<file path="src/rtl/pipe_stall_ctrl.sv">
// Hazard/flow controller for the five-stage pipeline: per-register stall codes,
// squashed-fetch tracking after a redirect, and stall/redirect counters.
module pipe_stall_ctrl #(
  parameter int CNT_W = 32
) (
  input  logic             clk,
  input  logic             rst,
  input  logic             if_req,
  input  logic             if_ready,
  input  logic             me_mem_req,
  input  logic             me_mem_ready,
  input  logic             me_redirect,
  input  logic             load_use,
  output logic [1:0]       pc_stall,
  output logic [1:0]       if_id_stall,
  output logic [1:0]       id_ex_stall,
  output logic [1:0]       ex_me_stall,
  output logic [1:0]       me_wb_stall,
  output logic             if_ack,
  output logic             drop_pending,
  output logic [CNT_W-1:0] stall_cnt,
  output logic [CNT_W-1:0] redirect_cnt
);

  localparam logic [1:0] STALL_NEXT = 2'b00;
  localparam logic [1:0] STALL_KEEP = 2'b01;
  localparam logic [1:0] STALL_ZERO = 2'b10;

  typedef enum logic {RUN, DROP} state_t;

  state_t state, state_nxt;
  logic   mem_busy;
  logic   fetch_ok;
  logic   redirect_acc;

  assign mem_busy     = me_mem_req & ~me_mem_ready;
  assign fetch_ok     = if_ready & (state == RUN);
  assign drop_pending = (state == DROP);

  always_comb begin
    pc_stall     = STALL_NEXT;
    if_id_stall  = STALL_NEXT;
    id_ex_stall  = STALL_NEXT;
    ex_me_stall  = STALL_NEXT;
    me_wb_stall  = STALL_NEXT;
    if_ack       = 1'b1;
    redirect_acc = 1'b0;
    if (rst) begin
      pc_stall    = STALL_KEEP;
      if_id_stall = STALL_ZERO;
      id_ex_stall = STALL_ZERO;
      ex_me_stall = STALL_ZERO;
      me_wb_stall = STALL_ZERO;
      if_ack      = 1'b0;
    end else if (mem_busy) begin
      pc_stall    = STALL_KEEP;
      if_id_stall = STALL_KEEP;
      id_ex_stall = STALL_KEEP;
      ex_me_stall = STALL_KEEP;
      me_wb_stall = STALL_ZERO;
      // a squashed response can still be discarded while memory stalls
      if_ack      = (state == DROP) & if_ready;
    end else if (me_redirect) begin
      if_id_stall  = STALL_ZERO;
      id_ex_stall  = STALL_ZERO;
      ex_me_stall  = STALL_ZERO;
      if_ack       = if_ready;
      redirect_acc = 1'b1;
    end else if (state == DROP) begin
      pc_stall    = STALL_KEEP;
      if_id_stall = STALL_ZERO;
      if_ack      = if_ready;
    end else if (load_use) begin
      pc_stall    = STALL_KEEP;
      if_id_stall = STALL_KEEP;
      id_ex_stall = STALL_ZERO;
      if_ack      = 1'b0;
    end else if (!fetch_ok) begin
      pc_stall    = STALL_KEEP;
      if_id_stall = STALL_ZERO;
      if_ack      = 1'b0;
    end
  end

  always_comb begin
    state_nxt = state;
    if (state == DROP) begin
      if (if_ready) state_nxt = RUN;
    end else if (redirect_acc && if_req && !if_ready) begin
      state_nxt = DROP;
    end
  end

  always_ff @(posedge clk) begin
    if (rst) begin
      state        <= RUN;
      stall_cnt    <= '0;
      redirect_cnt <= '0;
    end else begin
      state <= state_nxt;
      if (pc_stall != STALL_NEXT) stall_cnt <= stall_cnt + 1'b1;
      if (redirect_acc) redirect_cnt <= redirect_cnt + 1'b1;
    end
  end

endmodule
</file>
<file path="config.mk">
export PLATFORM = ihp-sg13g2
export DESIGN_NAME = pipe_stall_ctrl
export DESIGN_NICKNAME = d
export VERILOG_FILES = /design/src/rtl/pipe_stall_ctrl.sv
export SDC_FILE = /design/constraint.sdc
export NUM_CORES = 1
export LEC_CHECK = 0
export ABC_AREA = 1
export BUFFER_PORTS_ARGS = -buffer_cell sg13g2_buf_4
export CAP_MARGIN = 20
export CORE_MARGIN = 20
export CORE_UTILIZATION = 50
export DETAILED_ROUTE_END_ITERATION = 6
export PLACE_DENSITY = 0.76
export SYNTH_ARGS = -nofsm -noshare
export SYNTH_HDL_FRONTEND = slang
export SYNTH_SLANG_ARGS = --single-unit
</file>
<file path="constraint.sdc">
create_clock -name clk -period 2.5 [get_ports clk]
set_input_delay 0.25 -clock clk [delete_from_list [all_inputs] [get_ports clk]]
set_output_delay 0.25 -clock clk [all_outputs]
set_load 0.03 [all_outputs]
</file>
==> metrics.md, run 1 <==
| Metric | Value |
|---|---|
| Tap Count | 0 |
| Failing checks | fanout limit |
| CP Max Fanout | 5 |
| Worst skew pair latency | 0.33 ns |
| WL Metal3 | approximately 4.5 mm |
| Worst Hold Class | input port to register |
| CTS-repair resized insts | 0 |
| WHS Path Cells | 2 |
| Routability cong. | 0.5089 |
| Post-synth top area share | 0.5496 |
| Pwr per Cell Area | 291.8 nW/µm² |
| Post-synthesis cell count | 392 |
| Via/cell ratio | about 5.0 |
| Largest net degree at the start of global routing | 17 |
| PortBufs | 81 |
| Post-Syn Area | 5793 µm² |
| Hold_buf cts | 0 |
| Sum Neg Setup Slack | 0 ns |
| Share of layout cells above drive strength 1 | 0.1986 |
| Maximum root-to-sink buffer count | 2 |
| ANT nets after route | 0 |
| Total gr overflow | 0 |
| RR Endpoint | stall_cnt[31] |
| Reg-to-Reg Start | stall_cnt[19] |
| Reg-to-reg slack, setup | 0.63 ns |
| Vias in the first global route | 2809 |
| Status | complete, but fails checks |
| #FFs+latches synth | 65 |
| Hold Path Sink | drop_pending |
| Hold_sp | if_ready |
| Drt total wl | 10.93 mm |
| Seq/Total Area, Yosys | 0.5496 |
| Total clock sinks | 65 |
| DRC Markers | 0 |
| Cell family with most CP delay | simple AND/OR/NAND/NOR gates |
| WL Metal2 | 6.376 mm |
| WP buf/inv | 4 |
| # rows | 27 |
| Yosys cell types | 25 |
| Tot GR Track Use | 0.07097 |
| Finished Layout Cells | 569 |
| Max Slew Vio Count | 0 |
| Most common cell after layout, fill and taps aside | buf_4 |
| Max-fanout violation count | 1 |
| Root Driver | buf_4 |
| Ys flop type | dfrbpq_1 |
| Area leader, netlist | dfrbpq_1 |
| Initial core utilization | 0.5303 |
| Pre-antenna DRT Iters | 4 |
| Leading post-synthesis cells by cell area | dfrbpq_1, nor3_1, nor2_1, nand2_1, inv_1 |
| Initial antenna violation count | 0 |
| DP HPWL | ~8.9 mm |
| Die width | 147.6 µm |
| Worst-path clk slew | 0.03 ns |
| TritonCTS clock tree | done |
| Die ar. | approximately 22000 µm² |
| Min cycle time layout | 1.875 ns |
| WP data required | 2.70 ns |
| Final hold vios | 0 |
| Routed via count | 2863 |
| Lkg Pwr | 235.0 nW |
| Critical path type | register to register |
| Metal4 WL | 86 µm |
| Max cap viols | 0 |
| Commonest cells after routing, fill and taps aside | buf_4, nor2_1, inv_1 |
| Drt first-iter violations | 129 |
| Final Cycle Share | 0.7498 |
| Core area | 10920 µm² |
| Crit path depth | 16 |
| Die height | 147.6 µm |
| Nets | 564 |
| Setup Skew | between 0.002 and 0.0025 ns |
| Slowest cell on crit path | dfrbpq_1 |
| Yosys warns | 1 |
| CP max stage delay | 0.23 ns |
| Setup bufs post-CTS | 0 |
| Global-route wire length before repair | 17.46 mm |
| Final hold slack | 0.06632 ns |
| Setup crit end kind | register |
| Slew headroom | 0.8577 |
| Placed cell count | 537 |
| Routed len/inst | between 15 and 20 µm |
| H-tree depth | 4 |
| Worst-path cell chain | nand2_1, nor3_1, inv_1, nor2_1, nand4_1, nor2_1, nand2_1, inv_1, nand2_1, nor2_1, nand2_1, inv_1, nand3_1, inv_1, nor2_1, nor3_1 |
| Filler cell count | 530 |
| Worst slew pin tran | approximately 0.36 ns |
| Arr. time, crit path | between 2 and 2.5 ns |
| Syn-to-layout area delta | 36.20% |
| Startpoint Class | register |
| Overall power | 2.303 mW |
| Max VDD drop | 0.004683 V |
| I/O pins | 84 |
| RSZ-0062 raised after global routing | false |
| Worst r2r path cells | 16 |
| Diodes inserted | 0 |
| Syn Area/Cell | 14.78 µm² |
| Final setup violation count | 0 |
| FMAX | around 0.53 GHz |
| CTS Buf Count | 17 |
[worst max-delay path by stage]
stage | from | to | slack (ns)
finish | stall_cnt[19] | stall_cnt[31] | 0.63
global route | stall_cnt[19] | stall_cnt[31] | 0.31
CTS | stall_cnt[19] | stall_cnt[31] | 0.62
detailed placement | me_mem_ready | redirect_cnt[18] | 0.41
global placement | me_mem_ready | redirect_cnt[20] | 0.48
floorplan | rst | redirect_cnt[20] | 0.81
[Yosys cell counts, types with 2 or more instances]
cell type  number
a21oi_1        13
and3_1          2
buf_1          10
dfrbpq_1       65
inv_1          58
nand2_1        48
nand2_2         4
nand3_1        13
nand4_1         8
nor2_1         74
nor2_2          2
nor2b_1        12
nor2b_2         4
nor3_1         61
nor3_2          3
o21ai_1         6
[sequential cells by signal, summed over array words and instances, names as in the netlist]
register,cells
redirect_cnt,32
drop_pending,1
stall_cnt,32
[routing by layer]
layer / global-route usage / share of wire
Metal3: 0.1030 / 0.41
Metal4: 0 / 0.0079
Metal5: 0 / 0.00082
Metal2: 0.1920 / 0.58
[stage by stage]
step | cell area, µm² | worst slack [ns] | util
CTS | 7891 | 0.6186 | 0.7223
detailed placement | 7417 | 0.4091 | 0.6790
global placement | 7417 | 0.4777 | 0.6790
finish | 7891 | 0.6254 | 0.7223
floorplan | 6265 | 0.8148 | -
global route | 7891 | 0.3051 | 0.7223
[worst reg2reg max path, delay by kind of cell (launching register included)]
family        cells  stage delay, ns
buf+inv           4            0.34
flops             1            0.23
simple gates     12            1.17
[final cells by class]
cell class                 instances  area [µm²]  area share
tie                               67       486.3     0.06162
inverter                          60       341.1     0.04323
multi-input combinational        254        2157      0.2734
sequential                        65        3184      0.4035
timing repair buffer              91        1248      0.1582
clock inverter                    15       81.65     0.01035
clock buffer                      17       391.9     0.04967
[cells by family (layout without fill, tap and decap cells)]
family | count (synthesis) | after routing | synth area share
AO/OA/AOI/OAI | 20 | 20 | 0.03194
buffers and inverters | 71 | 183 | 0.07548
flip-flops | 65 | 65 | 0.5496
other | 2 | 67 | 0.002505
AND/OR/NAND/NOR | 234 | 234 | 0.3404
[power breakdown]
part	internal (mW)	switching, mW
Sequential	1.41	0.00475
Combinational	0.0285	0.0559
Clock	0.499	0.301
No activity file was read; power rests on OpenSTA's default activity.
==> run 2: changes to the inputs <==
- ABC_AREA: 1 -> 0
- PLACE_DENSITY: 0.76 -> 0.75
- clock period: 2.5 -> 1.8 ns (I/O delays scaled with it)
==> metrics.md, run 2 <==
| Metric | Value |
|---|---|
| Largest net degree at the start of global routing | 17 (unchanged) |
| Pre-antenna DRT Iters | 4 (unchanged) |
| Vias in the first global route | 3266 (was 2809) |
| Share of layout cells above drive strength 1 | 0.1818 (was 0.1986) |
| Syn-to-layout area delta | 31.63% (was 36.20%) |
| Core area | 12580 µm² (was 10920 µm²) |
| Final hold vios | 0 (unchanged) |
| Worst slew pin tran | 0.3297 ns (was 0.3569 ns) |
| Die height | 155.1 µm (was 147.6 µm) |
| Tap Count | 0 (unchanged) |
| CTS Buf Count | 17 (unchanged) |
| Post-Syn Area | 6621 µm² (was 5793 µm²) |
| Maximum root-to-sink buffer count | 2 (unchanged) |
| Most numerous cell in the Yosys netlist | dfrbpq_1 (was nor2_1) |
| # rows | 29 (was 27) |
| Leading post-synthesis cells by cell area | dfrbpq_1, nor2_1, mux2_1, xor2_1, nand4_1 (was dfrbpq_1, nor3_1, nor2_1, nand2_1, inv_1) |
| Yosys warns | 1 (unchanged) |
| Critical path type | register to register (unchanged) |
| Area leader, netlist | dfrbpq_1 (unchanged) |
| Final setup violation count | 0 (unchanged) |
| WP data required | 2.01 ns (was 2.70 ns) |
| Max cap viols | 0 (unchanged) |
| Cell family with most CP delay | simple AND/OR/NAND/NOR gates (unchanged) |
| Arr. time, crit path | 1.84 ns (was 2.07 ns) |
| Initial core utilization | 0.5265 (was 0.5303) |
| Post-synthesis cell count | 403 (was 392) |
| Sum Neg Setup Slack | 0 ns (unchanged) |
| Max-fanout violation count | 1 (unchanged) |
| Via/cell ratio | 5.317 (was 5.032) |
| Diodes inserted | 0 (unchanged) |
| Max VDD drop | 0.003646 V (was 0.004683 V) |
| WP buf/inv | 1 (was 4) |
| Nets | 578 (was 564) |
| #FFs+latches synth | 65 (unchanged) |
| Startpoint Class | register (unchanged) |
| Setup crit end kind | register (unchanged) |
| Ranking of synthesized cells by instance count | dfrbpq_1, nor2_1, a21oi_1, mux2_1, nor2b_1 (was nor2_1, dfrbpq_1, nor3_1) |
| Syn Area/Cell | 16.43 µm² (was 14.78 µm²) |
| CTS-repair resized insts | 0 (unchanged) |
| Yosys cell types | 31 (was 25) |
| H-tree depth | 4 (unchanged) |
| Die width | 155.1 µm (was 147.6 µm) |
| Global-route wire length before repair | 20.55 mm (was 17.46 mm) |
| Worst Hold Class | input port to register (unchanged) |
| Total gr overflow | 0 (unchanged) |
| Min cycle time layout | 1.634 ns (was 1.875 ns) |
| Pwr per Cell Area | 373.9 nW/µm² (was 291.8 nW/µm²) |
| ANT nets after route | 0 (unchanged) |
| Seq/Total Area, Yosys | 0.4810 (was 0.5496) |
| FMAX | 0.6120 GHz (was 0.5335 GHz) |
| Status | complete, but fails checks (unchanged) |
| Drt total wl | 12.52 mm (was 10.93 mm) |
| Total clock sinks | 65 (unchanged) |
| Commonest cells after routing, fill and taps aside | buf_4, dfrbpq_1, tiehi (was buf_4, nor2_1, inv_1) |
| Routed len/inst | 21.47 µm (was 19.22 µm) |
| Post-synth top area share | 0.4810 (was 0.5496) |
| Ys flop type | dfrbpq_1 (unchanged) |
| Routed via count | 3100 (was 2863) |
| Max Slew Vio Count | 0 (unchanged) |
| Routability cong. | 0.5615 (was 0.5089) |
| RSZ-0062 raised after global routing | false (unchanged) |
| PortBufs | 81 (unchanged) |
| Root Driver | buf_4 (unchanged) |
| Drt first-iter violations | 255 (was 129) |
| Worst skew pair latency | 0.33 ns (about the same) |
| DP HPWL | 9.762 mm (was 8.950 mm) |
| TritonCTS clock tree | done (unchanged) |
| Failing checks | fanout limit (unchanged) |
| Final Cycle Share | 0.9078 (was 0.7498) |
| Setup Skew | 0.003806 ns (was 0.002297 ns) |
| Most common cell after layout, fill and taps aside | buf_4 (unchanged) |
| Worst-path clk slew | 0.03 ns (about the same) |
| Initial antenna violation count | 0 (unchanged) |
| DRC Markers | 0 (unchanged) |
| Filler cell count | 604 (was 530) |
| Die ar. | 24050 µm² (was 21800 µm²) |
| CP Max Fanout | 7 (was 5) |
| I/O pins | 84 (unchanged) |
| Slowest cell on crit path | nand3_1 (was dfrbpq_1) |
| CP max stage delay | 0.35 ns (was 0.23 ns) |
| Lkg Pwr | 294.2 nW (was 235.0 nW) |
| Tot GR Track Use | 0.07483 (was 0.07097) |
| Worst-path cell chain | nand4_1, nor4_1, nand3_1, buf_1, or3_1, a21oi_1 (was nand2_1, nor3_1, inv_1, nor2_1, nand4_1, nor2_1, nand2_1, inv_1, nand2_1, nor2_1, nand2_1, inv_1, nand3_1, inv_1, nor2_1, nor3_1) |
| Slew headroom | 0.8685 (was 0.8577) |
| Overall power | 3.258 mW (was 2.303 mW) |
-- run 2: cell count changes in the layout (fill, tap and decap cells not counted), moves of 18 or more --
cell     before  now
inv_1        73   29
xor2_1        0   18
nor3_1       61   10
nand2_1      48   19
mux2_1        0   21
-- run 2: worst reg2reg max path, stage delays in order, from the launching register on --
cell and delay (ns):
dfrbpq_1 0.24, nand4_1 0.23, nor4_1 0.27, nand3_1 0.35, buf_1 0.19, or3_1 0.16, a21oi_1 0.07
-- run 2: cell families (layout without fill, tap and decap cells) --
group	after synthesis	in the layout	synth area share
simple gates	204	204	0.2894
flops	65	65	0.4810
compound gates	42	42	0.05810
buf+inv	40	155	0.04823
xor+xnor	29	29	0.06358
mux	21	21	0.05755
other cells	2	67	0.002192
-- run 2: final timing paths --
path | endpoint | slack, ns | depth (start not counted) | start
min reg2reg | redirect_cnt[31] | 0.32 | 2 | redirect_cnt[31]
max | redirect_cnt[26] | 0.17 | 6 | redirect_cnt[17]
min | drop_pending | 0.1 | 4 | if_req
max reg2reg | redirect_cnt[26] | 0.17 | 6 | redirect_cnt[17]
-- run 2: what timing repair did --
item | CTS | global route
hold endpoints to repair | 1 | 0
setup buffers | 0 | 0
hold buffers | 1 | 0
-- run 2: cell type report --
class                   instances  area [µm²]  share of cell area
clock inverters                15       81.65            0.009369
inverters                      14       76.20            0.008745
tie cells                      67       486.3             0.05580
repair buffers                109        1392              0.1597
multi-input cells             296        3103              0.3560
flip-flops and latches         65        3184              0.3654
clock buffers                  17       391.9             0.04497
-- run 2: per-stage QoR --
stage	cells	util	worst slack, ns	hold WS [ns]	instance area (µm²)
after floorplan	468	-	0.4437	0.2381	7092
after global placement	550	0.6540	0.1574	0.3101	8225
after detailed placement	550	0.6540	0.2220	0.3178	8225
after CTS	583	0.6930	0.2013	0.08573	8715
after global routing	583	0.6930	0.07895	0.07512	8715
final	583	0.6930	0.1659	0.09852	8715
-- run 2: power by group --
group	internal (mW)	total [mW]	switching, mW
clock	0.694	1.13	0.440
combinational	0.0535	0.144	0.0908
sequential	1.97	1.98	0.0111
total	2.72	3.26	0.542
-- run 2: routing by layer --
layer / share of wire / GRT usage / up-vias / wire, µm
Metal1: - / - / 1717 / -
Metal2: 0.54 / 0.1882 / 1341 / 6763
Metal3: 0.45 / 0.1189 / 42 / 5637
Metal4: 0.0094 / 0.0005780 / 0 / 118
Metal5: 0 / 0 / - / 0
==> run 3: changes to the inputs <==
- CORE_UTILIZATION: 50 -> 30
- PLACE_DENSITY: 0.75 -> default
- clock period: 1.8 -> 1.4 ns (I/O delays scaled with it)
==> metrics.md, run 3 (same netlist as run 2, synthesis figures left out) <==
| Metric | Value |
|---|---|
| Final Cycle Share | 0.9570 (was 0.9078) |
| WL Metal2 | 7.326 mm (was 6.763 mm) |
| Max VDD drop | 0.008606 V (was 0.003646 V) |
| Critical path type | register to register (unchanged) |
| I/O pins | 84 (unchanged) |
| Drt total wl | 13.48 mm (was 12.52 mm) |
| Die ar. | 35550 µm² (was 24050 µm²) |
| Sum Neg Setup Slack | 0 ns (unchanged) |
| Startpoint Class | register (unchanged) |
| Routed via count | 3230 (was 3100) |
| Worst Setup SP | stall_cnt[9] (was redirect_cnt[17]) |
| Lkg Pwr | 804.1 nW (was 294.2 nW) |
| Maximum root-to-sink buffer count | 2 (unchanged) |
| Slowest cell on crit path | dfrbpq_1 (was nand3_1) |
| Syn-to-layout area delta | 41.98% (was 31.63%) |
| # rows | 38 (was 29) |
| Initial core utilization | 0.3108 (was 0.5265) |
| Share of layout cells above drive strength 1 | 0.1909 (was 0.1818) |
| Placed cell count | 582 (was 550) |
| CP Max Fanout | 8 (was 7) |
| Worst-path cell chain | and3_1, nand4_1, or2_2, buf_2, nor4_1, mux2_1 (was nand4_1, nor4_1, nand3_1, buf_1, or3_1, a21oi_1) |
| Final setup violation count | 0 (unchanged) |
| Vias in the first global route | 3322 (was 3266) |
| Most common cell after layout, fill and taps aside | buf_4 (unchanged) |
| H-tree depth | 4 (unchanged) |
| Util after Layout | 0.4412 (was 0.6930) |
| Max-fanout violation count | 1 (unchanged) |
| Reg-to-Reg Start | stall_cnt[9] (was redirect_cnt[17]) |
| Slew headroom | 0.9097 (was 0.8685) |
| Commonest cells after routing, fill and taps aside | buf_4, dfrbpq_1, tiehi (unchanged) |
| Max cap viols | 0 (unchanged) |
| Pwr per Cell Area | 552.1 nW/µm² (was 373.9 nW/µm²) |
| Total clock sinks | 65 (unchanged) |
| Global-route wire length before repair | 21.48 mm (was 20.55 mm) |
| CP max stage delay | 0.22 ns (was 0.35 ns) |
| Final hold vios | 0 (unchanged) |
| Final hold slack | 0.09956 ns (was 0.09852 ns) |
| Finished Layout Cells | 618 (was 583) |
| Largest net degree at the start of global routing | 17 (unchanged) |
| Diodes inserted | 0 (unchanged) |
| Worst Hold Class | input port to register (unchanged) |
| Worst-path clk slew | 0.03 ns (about the same) |
| Worst slew pin tran | 0.2264 ns (was 0.3297 ns) |
| WL Metal3 | 6.046 mm (was 5.637 mm) |
| Worst skew pair latency | 0.31 ns (was 0.33 ns) |
| DP HPWL | 10.78 mm (was 9.762 mm) |
| Setup Skew | 0.01830 ns (was 0.003806 ns) |
| Core area | 21300 µm² (was 12580 µm²) |
| Failing checks | fanout limit (unchanged) |
| TritonCTS clock tree | done (unchanged) |
| Total gr overflow | 0 (unchanged) |
| Overall power | 5.190 mW (was 3.258 mW) |
| Via/cell ratio | 5.227 (was 5.317) |
| PortBufs | 81 (unchanged) |
| Top sig layer | Metal4 (unchanged) |
| Arr. time, crit path | 1.51 ns (was 1.84 ns) |
| FMAX | 0.7464 GHz (was 0.6120 GHz) |
| Hold_sp | if_req (unchanged) |
| Pre-antenna DRT Iters | 4 (unchanged) |
| Initial antenna violation count | 0 (unchanged) |
| Metal4 WL | 106 µm (was 118 µm) |
| ANT nets after route | 0 (unchanged) |
| DRC Markers | 0 (unchanged) |
| Min cycle time layout | 1.340 ns (was 1.634 ns) |
| Drt first-iter violations | 167 (was 255) |
| Max Slew Vio Count | 0 (unchanged) |
| Status | complete, but fails checks (unchanged) |
| CTS Buf Count | 17 (unchanged) |
| Die height | 188.6 µm (was 155.1 µm) |
| Nets | 613 (was 578) |
| Setup crit end kind | register (unchanged) |
| RSZ-0062 raised after global routing | true (was false) |
| Die width | 188.6 µm (was 155.1 µm) |
| Routed len/inst | 21.81 µm (was 21.47 µm) |
| WP data required | 1.57 ns (was 2.01 ns) |
| Tot GR Track Use | 0.05286 (was 0.07483) |
| Root Driver | buf_8 (was buf_4) |
| Tap Count | 0 (unchanged) |
| Routability cong. | 0.5530 (was 0.5615) |
run 3: cell types whose count changed in the layout (fill, tap and decap cells not counted):
cell,delta
a21oi_1,-1
a21oi_2,+1
buf_1,+24
buf_16,+16
buf_2,+6
buf_4,+1
buf_8,-13
dlygate4sd3_1,+1
or2_1,-1
or2_2,+1
run 3: timing repair:
item / in CTS / in global routing
setup buffers: 0 / 2
resized for setup: 0 / 3
hold buffers: 2 / 0
hold endpoints to repair: 3 / 0
setup endpoints to repair: 0 / 15
run 3: power breakdown:
part	internal [mW]	switching, mW	total (mW)
sequential	2.53	0.00745	2.54
combinational	0.0747	0.125	0.200
clock	1.74	0.705	2.45
total	4.35	0.838	5.19
run 3: layout make-up:
| type | instances | area [µm²] |
|---|---|---|
| Timing Repair Buffer | 144 | 1713 |
| Sequential cell | 65 | 3184 |
| Clock buffer | 17 | 749.3 |
| Fill cell | 1293 | 11900 |
| Tie cell | 67 | 486.3 |
| Multi-Input combinational cell | 296 | 3110 |
| Inverter | 14 | 76.20 |
| Clock inverter | 15 | 81.65 |
run 3: final timing paths:
| kind | to | slack [ns] | cells after the start |
|---|---|---|---|
| max | stall_cnt[17] | 0.06 | 6 |
| min | drop_pending | 0.1 | 4 |
| max reg2reg | stall_cnt[17] | 0.06 | 6 |
| min reg2reg | redirect_cnt[31] | 0.32 | 2 |
run 3: worst max-delay path: cells and delay by family, from the launching register on:
family | cells | cell delay (ns)
AND/OR/NAND/NOR | 4 | 0.66
flip-flops | 1 | 0.22
buffers and inverters | 1 | 0.13
multiplexers | 1 | 0.21
run 3: through the flow:
| step | instance area (µm²) | setup WS (ns) |
|---|---|---|
| finish | 9400 | 0.06025 |
| global route | 9400 | -0.01237 |
| CTS | 9370 | 0.03420 |
| detailed placement | 8506 | 0.05459 |
| global placement | 8506 | 0.07729 |
| floorplan | 7092 | 0.04372 |
run 3: routing by layer:
metal,vias up,GRT usage
Metal4,0,0
Metal1,1789,-
Metal2,1417,0.1317
Metal5,-,0
Metal3,24,0.08502
